[config.mk]
export PLATFORM = asap7
export DESIGN_NAME = legv8_alu_exec_flat
export DESIGN_NICKNAME = d
export VERILOG_FILES = /design/src/rtl/legv8_alu_exec_if.sv /design/src/rtl/legv8_alu_exec.sv /design/src/flat_wrapper.sv
export SDC_FILE = /design/constraint.sdc
export NUM_CORES = 2
export LEC_CHECK = 0
export ABC_CLOCK_PERIOD_IN_PS = 1740
export BUFFER_PORTS_ARGS = -buffer_cell BUFx4_ASAP7_75t_R
export CAP_MARGIN = 25
export CORE_ASPECT_RATIO = 0.8
export CORE_MARGIN = 2
export CORE_UTILIZATION = 55
export CORNER = WC
export CTS_CLUSTER_DIAMETER = 10
export DETAILED_ROUTE_END_ITERATION = 16
export GPL_ROUTABILITY_DRIVEN = 1
export PLACE_DENSITY = 0.85
export SETUP_SLACK_MARGIN = 15.0
export SYNTH_ARGS = -nofsm -noshare
export SYNTH_HDL_FRONTEND = slang
export SYNTH_SLANG_ARGS = --single-unit
[constraint.sdc]
# times in ps, capacitances in fF
create_clock -name clk -period 1740 [get_ports clk]
set_clock_uncertainty 15 [all_clocks]
set_input_delay 87 -clock clk [delete_from_list [all_inputs] [get_ports clk]]
set_output_delay 87 -clock clk [all_outputs]
set_load 0.5 [all_outputs]
[src/rtl/legv8_alu_exec_if.sv]
// Request/result bundle between register read and the EX-stage ALU.
// Latency: none, wiring only.
// Backpressure: in_valid/in_ready on the request side, out_valid/out_ready on the result side.
interface legv8_alu_exec_if #(
    parameter int WIDTH = 64
);
    logic             in_valid;
    logic             in_ready;
    logic [1:0]       alu_op;
    logic [31:0]      instruction;
    logic [WIDTH-1:0] a;
    logic [WIDTH-1:0] b;
    logic             out_valid;
    logic             out_ready;
    logic [WIDTH-1:0] result;
    logic             zero;
    logic [3:0]       alu_ctrl;
    logic             illegal;
    logic             busy;

    modport master (
        output in_valid, alu_op, instruction, a, b, out_ready,
        input  in_ready, out_valid, result, zero, alu_ctrl, illegal, busy
    );

    modport slave (
        input  in_valid, alu_op, instruction, a, b, out_ready,
        output in_ready, out_valid, result, zero, alu_ctrl, illegal, busy
    );
endinterface

[src/rtl/legv8_alu_exec.sv]
// LEGv8 ALU-control decode plus execute (ADD/SUB/AND/ORR/EOR/LSL/LSR/PASSB, iterative MUL).
// Latency: 1 cycle for single-cycle ops, WIDTH/MUL_BITS cycles for MUL.
// Backpressure: outputs held while out_valid && !out_ready; in_ready low during MUL or an undrained result.
module legv8_alu_exec #(
    parameter int WIDTH    = 64,
    parameter int MUL_BITS = 1
) (
    input logic             clk,
    input logic             rst_n,
    legv8_alu_exec_if.slave alu_bus
);
    localparam int MUL_CYC = WIDTH / MUL_BITS;
    localparam int CNT_W   = $clog2(MUL_CYC + 1);

    localparam logic [3:0] C_AND   = 4'b0000;
    localparam logic [3:0] C_ORR   = 4'b0001;
    localparam logic [3:0] C_ADD   = 4'b0010;
    localparam logic [3:0] C_EOR   = 4'b0011;
    localparam logic [3:0] C_SUB   = 4'b0110;
    localparam logic [3:0] C_PASSB = 4'b0111;
    localparam logic [3:0] C_LSL   = 4'b1000;
    localparam logic [3:0] C_LSR   = 4'b1001;
    localparam logic [3:0] C_MUL   = 4'b1010;
    localparam logic [3:0] C_ILL   = 4'b1111;

    typedef enum logic {ST_IDLE, ST_MUL} state_t;

    state_t           r_state;
    logic             r_out_valid;
    logic [WIDTH-1:0] r_result;
    logic             r_zero;
    logic [3:0]       r_alu_ctrl;
    logic             r_illegal;
    logic [WIDTH-1:0] r_ma;
    logic [WIDTH-1:0] r_mb;
    logic [WIDTH-1:0] r_acc;
    logic [CNT_W-1:0] r_cnt;

    logic [3:0]       w_ctrl;
    logic             w_illegal;
    logic             w_is_mul;
    logic [WIDTH-1:0] w_res;
    logic [5:0]       w_shamt;
    logic             w_shift_ok;
    logic             w_in_ready;
    logic             w_accept;
    logic [WIDTH-1:0] w_pp;
    logic [WIDTH-1:0] w_acc_next;
    logic             w_mul_done;
    logic             w_unused_instr;

    assign w_shamt        = alu_bus.instruction[15:10];
    assign w_shift_ok     = (32'(w_shamt) < WIDTH);
    assign w_unused_instr = ^{alu_bus.instruction[20:16], alu_bus.instruction[9:0]};

    assign w_in_ready = (r_state == ST_IDLE) && (!r_out_valid || alu_bus.out_ready);
    assign w_accept   = alu_bus.in_valid && w_in_ready;
    assign w_mul_done = (r_cnt == CNT_W'(MUL_CYC - 1));
    assign w_acc_next = r_acc + w_pp;

    assign alu_bus.in_ready  = w_in_ready;
    assign alu_bus.out_valid = r_out_valid;
    assign alu_bus.result    = r_result;
    assign alu_bus.zero      = r_zero;
    assign alu_bus.alu_ctrl  = r_alu_ctrl;
    assign alu_bus.illegal   = r_illegal;
    assign alu_bus.busy      = (r_state == ST_MUL);

    // Decode {ALUOp, opcode} and compute the single-cycle result; ALUOp wins over the opcode.
    always_comb begin
        w_ctrl    = C_ILL;
        w_illegal = 1'b0;
        w_is_mul  = 1'b0;
        w_res     = '0;
        if (alu_bus.alu_op == 2'b00) begin
            w_ctrl = C_ADD;
            w_res  = alu_bus.a + alu_bus.b;
        end else if (alu_bus.alu_op[0]) begin
            w_ctrl = C_PASSB;
            w_res  = alu_bus.b;
        end else begin
            case (alu_bus.instruction[31:21])
                11'b10001011000: begin w_ctrl = C_ADD; w_res = alu_bus.a + alu_bus.b; end
                11'b11001011000: begin w_ctrl = C_SUB; w_res = alu_bus.a - alu_bus.b; end
                11'b10001010000: begin w_ctrl = C_AND; w_res = alu_bus.a & alu_bus.b; end
                11'b10101010000: begin w_ctrl = C_ORR; w_res = alu_bus.a | alu_bus.b; end
                11'b11001010000: begin w_ctrl = C_EOR; w_res = alu_bus.a ^ alu_bus.b; end
                11'b11010011011: begin
                    w_ctrl = C_LSL;
                    w_res  = w_shift_ok ? (alu_bus.a << w_shamt) : '0;
                end
                11'b11010011010: begin
                    w_ctrl = C_LSR;
                    w_res  = w_shift_ok ? (alu_bus.a >> w_shamt) : '0;
                end
                11'b10011011000: begin w_ctrl = C_MUL; w_is_mul = 1'b1; end
                default: begin w_ctrl = C_ILL; w_illegal = 1'b1; w_res = '0; end
            endcase
        end
    end

    // Partial product of the shifted multiplicand and the next MUL_BITS multiplier bits.
    always_comb begin
        w_pp = '0;
        for (int j = 0; j < MUL_BITS; j++) begin
            if (r_mb[j]) begin
                w_pp = w_pp + (r_ma << j);
            end
        end
    end

    // Control FSM with registered result outputs and the shift-add multiplier datapath.
    always_ff @(posedge clk or negedge rst_n) begin
        if (!rst_n) begin
            r_state     <= ST_IDLE;
            r_out_valid <= 1'b0;
            r_result    <= '0;
            r_zero      <= 1'b1;
            r_alu_ctrl  <= 4'b0000;
            r_illegal   <= 1'b0;
            r_ma        <= '0;
            r_mb        <= '0;
            r_acc       <= '0;
            r_cnt       <= '0;
        end else begin
            case (r_state)
                ST_IDLE: begin
                    if (w_accept && w_is_mul) begin
                        r_ma        <= alu_bus.a;
                        r_mb        <= alu_bus.b;
                        r_acc       <= '0;
                        r_cnt       <= '0;
                        r_out_valid <= 1'b0;
                        r_state     <= ST_MUL;
                    end else if (w_accept) begin
                        r_result    <= w_res;
                        r_zero      <= (w_res == '0);
                        r_alu_ctrl  <= w_ctrl;
                        r_illegal   <= w_illegal;
                        r_out_valid <= 1'b1;
                    end else if (alu_bus.out_ready) begin
                        r_out_valid <= 1'b0;
                    end
                end
                ST_MUL: begin
                    r_acc <= w_acc_next;
                    r_ma  <= r_ma << MUL_BITS;
                    r_mb  <= r_mb >> MUL_BITS;
                    r_cnt <= r_cnt + CNT_W'(1);
                    if (w_mul_done) begin
                        r_result    <= w_acc_next;
                        r_zero      <= (w_acc_next == '0);
                        r_alu_ctrl  <= C_MUL;
                        r_illegal   <= 1'b0;
                        r_out_valid <= 1'b1;
                        r_state     <= ST_IDLE;
                    end else if (alu_bus.out_ready) begin
                        r_out_valid <= 1'b0;
                    end
                end
                default: r_state <= ST_IDLE;
            endcase
        end
    end
endmodule

[src/flat_wrapper.sv]
// flat-port wrapper written by rule: the top's interface ports become plain ports
module legv8_alu_exec_flat 
#(
    parameter int WIDTH    = 64,
    parameter int MUL_BITS = 1
)
  (clk, rst_n, alu_bus_in_valid, alu_bus_alu_op, alu_bus_instruction, alu_bus_a, alu_bus_b, alu_bus_out_ready, alu_bus_in_ready, alu_bus_out_valid, alu_bus_result, alu_bus_zero, alu_bus_alu_ctrl, alu_bus_illegal, alu_bus_busy);
  legv8_alu_exec_if #(.WIDTH(WIDTH)) alu_bus_i ();
  input logic clk;
  input logic rst_n;
  input wire logic [$bits(alu_bus_i.in_valid)-1:0] alu_bus_in_valid;
  input wire logic [$bits(alu_bus_i.alu_op)-1:0] alu_bus_alu_op;
  input wire logic [$bits(alu_bus_i.instruction)-1:0] alu_bus_instruction;
  input wire logic [$bits(alu_bus_i.a)-1:0] alu_bus_a;
  input wire logic [$bits(alu_bus_i.b)-1:0] alu_bus_b;
  input wire logic [$bits(alu_bus_i.out_ready)-1:0] alu_bus_out_ready;
  output wire logic [$bits(alu_bus_i.in_ready)-1:0] alu_bus_in_ready;
  output wire logic [$bits(alu_bus_i.out_valid)-1:0] alu_bus_out_valid;
  output wire logic [$bits(alu_bus_i.result)-1:0] alu_bus_result;
  output wire logic [$bits(alu_bus_i.zero)-1:0] alu_bus_zero;
  output wire logic [$bits(alu_bus_i.alu_ctrl)-1:0] alu_bus_alu_ctrl;
  output wire logic [$bits(alu_bus_i.illegal)-1:0] alu_bus_illegal;
  output wire logic [$bits(alu_bus_i.busy)-1:0] alu_bus_busy;
  assign alu_bus_i.in_valid = alu_bus_in_valid;
  assign alu_bus_i.alu_op = alu_bus_alu_op;
  assign alu_bus_i.instruction = alu_bus_instruction;
  assign alu_bus_i.a = alu_bus_a;
  assign alu_bus_i.b = alu_bus_b;
  assign alu_bus_i.out_ready = alu_bus_out_ready;
  assign alu_bus_in_ready = alu_bus_i.in_ready;
  assign alu_bus_out_valid = alu_bus_i.out_valid;
  assign alu_bus_result = alu_bus_i.result;
  assign alu_bus_zero = alu_bus_i.zero;
  assign alu_bus_alu_ctrl = alu_bus_i.alu_ctrl;
  assign alu_bus_illegal = alu_bus_i.illegal;
  assign alu_bus_busy = alu_bus_i.busy;
  legv8_alu_exec #(.WIDTH(WIDTH), .MUL_BITS(MUL_BITS)) u_core (.clk(clk), .rst_n(rst_n), .alu_bus(alu_bus_i));
endmodule
==> flow_results.org <==
** Critical path
- Terminus of the critical flop-to-flop path :: u_core.alu_bus.zero$_DFFE_PN1P_
- Count of cells along the worst register-to-register path :: 16
- Tracing the worst setup path back leads to its startpoint at u_core.r_mb[0]$_DFFE_PN0P_.
- STA puts the critical path data required time at 1829 ps.
- The critical path contains buffers and inverters numbering 2 combined.
- CP top delay family :: simple AND/OR/NAND/NOR gates
- Crit. path cell count :: 16
- Largest stage delay on the critical path :: 130 ps
- The worst register-to-register path has a setup slack of 453 ps.
- Category of the most critical setup path :: flop to flop
- Capturing element type of the critical path :: flop
- The cell that appears most often on the critical path is AND5x1.
- Ordered list of cells on the worst path :: BUFx5 > BUFx5 > OR2x2 > XNOR2x2 > NAND2x1 > OR2x2 > OAI21x1 > OR4x1 > OR4x1 > AND2x2 > XNOR2x2 > AND5x1 > AND5x1 > AND5x1 > AND5x1 > AO221x2
- RR Startpoint :: u_core.r_mb[0]$_DFFE_PN0P_
- Data arrival time at the worst-slack endpoint :: 1376 ps
- Element type at the critical path start :: flop
- Critical Path Slowest Stage Cell :: BUFx5
- Crit path max fanout :: 78
- Critical path endpoint :: u_core.alu_bus.zero$_DFFE_PN1P_

** STA
- Final-report hold violation count :: 1
- For the pin with the worst max-slew slack, the measured transition is 293.9 ps.
- Total negative slack for setup checks :: 0 ps
- The worst path uses 73.98% of the clock period.
- Setup repair after global routing left no endpoint under its margin.
- Pins Over Slew Limit :: 0
- Top achievable clock speed :: 776.8 MHz
- Setup slack on the critical path of the routed design comes to 452.7 ps.
- Post-route minimum period :: 1287 ps
- Max-slew headroom at the worst pin :: 8.141%
- Number of setup violations in the final report :: 0
- Hold slack final :: -1.014 ps

** Layout
- In the final design database the tool counted 6079 nets.
- Compared with the post-synthesis result, the final layout area differs by 3.202%.
- Leaving out fill and tap cells, the most frequent cell in the layout is AO21x1.
- Highest-count cells in the layout ignoring fill and taps :: 701 x AO21x1, 467 x OA211x2, 386 x INVx1
- Proportion of layout cells with a drive suffix above 1 :: 41.48%
- Antenna diodes :: 0

** Die
- After floorplanning, the core was sized to cover 1197 um^2.
- Die width :: 42.95 um
- Starting density of the core :: 55.78%
- In this run the core area contains 114 standard-cell rows.
- Top Ports :: 239
- From bottom edge to top edge, the die measures 35.16 um.
- Die Outline Area :: 1510 um^2

** Global route
- Entering global routing, the biggest net connects 108 pins.
- The number of global-route vias before repair came to 51360.
- M2 is the most crowded layer.
- For this run, the total global-route usage over all layers was measured as 17.06%.
- Sum of overflow across all layers after global routing :: 0
- The first global-routing pass estimated 32230 um of wire.
- In the global route stage, M3 resource usage came out at 31.69%.
- GR M4 Demand/Resource :: 9.677%
- Global routing used 36.91% of the available M2 tracks.

** Synthesis
- Post-synth design cell area :: 667.6 um^2
- Count of distinct cell types in the synthesized netlist :: 48
- Share of the synthesized area in compound gates (AO/OA/AOI/OAI) :: 40.54%
- Synth area leader :: DFFASRHQNx1
- Of all flip-flops after synthesis, the portion carrying an async set or reset was 100.0%.
- Each instance of the synthesized netlist takes up on average 0.1144 um^2.
- Prevailing post-synth register cell :: DFFASRHQNx1
- Ranked by total cell area, the synthesized netlist is headed by DFFASRHQNx1 15%, AO21x1 9.2%, OA211x2 8.2%.
- Number of register bits inferred by synthesis :: 271
- For this run, the number of Yosys warnings is 1.
- Largest family of logic cells by synthesized area :: compound AO/OA/AOI/OAI gates
- Sequential cells were found to cover 15.39% of the synthesized design area.
- Share of the synthesized netlist area taken by xor and xnor gates :: 8.538%
- Count of mapped cells out of synthesis :: 5836
- The synthesized netlist devotes 3.591% of its cell area to adder and majority cells.
- Simple-Gate Fraction of Synth Area :: 23.63%
- The share of synthesized area in the top cell type comes to 15.39%.

** Outcome
- The run finished, with violations left.
- Violations in the final reports :: hold timing

** Pwr
- Worst IR drop on VDD :: 0.6640 mV
- In this run the static leakage power is 8061 nW.
- For this design the ratio of total power to cell area is 868.4 nW/um^2.

** Clock tree
- Maximum level of the CTS H-tree :: 1
- Clock edge transition at the registers on the reported setup and hold paths :: 25 ps
- In this run, post-CTS hold repair placed 5 buffers.
- The cell sitting at the root of the clock tree is a BUFx8.
- In this run the deepest clock path goes through 3 buffers.
- The clock net in this run drives a total of 271 sinks.
- TritonCTS Buffers :: 21
- After clock tree synthesis, the setup repair step added 0 buffers.
- Clock tree from TritonCTS :: done
- The clock reaches the later pin of the worst-skew pair after 144 ps.

** Detailed routing
- In this run the remaining antenna-violating nets after routing total 0.
- Average routed wire per standard cell :: 3.710 um
- The routed layout has 64210 vias.
- In the routed layout, each cell is associated on average with a via count of 10.34.
- DR pass1 iterations :: 7
- Wires add up to 23040 um.
- The first routing iteration left 2815 violations.
- After detailed routing, the number of remaining DRC violations is 0.

** Job
- Number of max-capacitance violations reported :: 0

** Hold path
- The worst hold path belongs to the class primary input to async pin.

** Placement
- Dpl ws :: 507.0 ps
- Routability-driven placement finished with a final weighted congestion of 0.8742.
- During placement, the flow inserted port buffers numbering 223.
- Placed wire-length estimate :: 18320 um
-- flip-flops by register name, summed over array words and instances (netlist names) --
| name | count |
|---|---|
| u_core.alu_bus.result | 64 |
| u_core.alu_bus.alu_ctrl | 4 |
| u_core.alu_bus.zero | 1 |
| u_core.r_ma | 64 |
| u_core.alu_bus.out_valid | 1 |
| u_core.alu_bus.busy | 1 |
| u_core.r_cnt | 7 |
| u_core.r_mb | 64 |
| u_core.alu_bus.illegal | 1 |
| u_core.r_acc | 64 |
-- synthesized netlist by cell type, types with 178 or more instances --
cell and number:
AO21x1 705, OR2x2 225, MAJx2 178, NOR2x1 215, OA211x2 467, XNOR2x2 282, INVx1 393, OR3x1 262
OA21x2 385, BUFx2 484, NAND2x1 257, AND2x2 378, DFFASRHQNx1 271, AOI21x1 269
-- final cells by class --
| type | count | area [um^2] |
|---|---|---|
| Clock buffer | 25 | 7.028 |
| Clock inverter | 12 | 2.741 |
| Fill cell | 6322 | 507.8 |
| Inverter | 393 | 17.39 |
| Multi-Input combinational cell | 4658 | 509.4 |
| Sequential cell | 271 | 102.7 |
| Tap cell | 286 | 8.340 |
| Tie cell | 271 | 11.85 |
| Timing Repair Buffer | 294 | 29.45 |
-- power breakdown --
group | internal [mW] | total [mW] | switching [mW]
Clock | 0.0724 | 0.140 | 0.0671
Combinational | 0.148 | 0.322 | 0.167
Sequential | 0.128 | 0.136 | 0.00713
Total | 0.349 | 0.598 | 0.241
-- how the worst min path moves through the flow --
stage / startpoint / end / cells after the start
after floorplan: rst_n / u_core.alu_bus.zero$_DFFE_PN1P_ / 0
after global placement: u_core.r_mb[3]$_DFFE_PN0P_ / u_core.r_mb[2]$_DFFE_PN0P_ / 1
after detailed placement: u_core.r_mb[2]$_DFFE_PN0P_ / u_core.r_mb[1]$_DFFE_PN0P_ / 1
after CTS: alu_bus_out_ready / u_core.alu_bus.out_valid$_DFF_PN0_ / 4
after global routing: alu_bus_a[0] / u_core.r_ma[0]$_DFFE_PN0P_ / 2
final: rst_n / u_core.r_acc[46]$_DFFE_PN0P_ / 3
-- routing by layer --
| layer | vias up | wire (um) |
|---|---|---|
| M1 | 21110 | - |
| M4 | 1438 | 5091 |
| M6 | 22 | 421 |
| M7 | - | 6 |
| M5 | 359 | 1383 |
| M2 | 33190 | 6208 |
| M3 | 8087 | 9925 |
-- kinds of logic after synthesis --
group	count (synthesis)
AOI/OAI and AO/OA	2388
and+or+nand+nor	1734
buffers and inverters	906
xor gates and xnor gates	355
DFF	271
adders and majority gates	181
other	1
-- metrics by stage --
stage                     hold slack [ps]  cell area, um^2  instances  total power, mW  utilization, %
after floorplan                     29.16            679.4       6106           0.3873               -
after global placement              64.82            678.6       6167           0.4471           56.71
after detailed placement            66.49            678.6       6167           0.4496           56.71
after CTS                        0.009645            688.9       6209           0.5880           57.56
after global routing               0.6458            688.9       6210           0.6079           57.57
final                              -1.014            688.9       6210           0.5983           57.57
-- tightest hold or removal path: stages --
cell	delay (ps)
BUFx2	23
BUFx12	34
BUFx8	52
(Power assumes the default switching activity.)
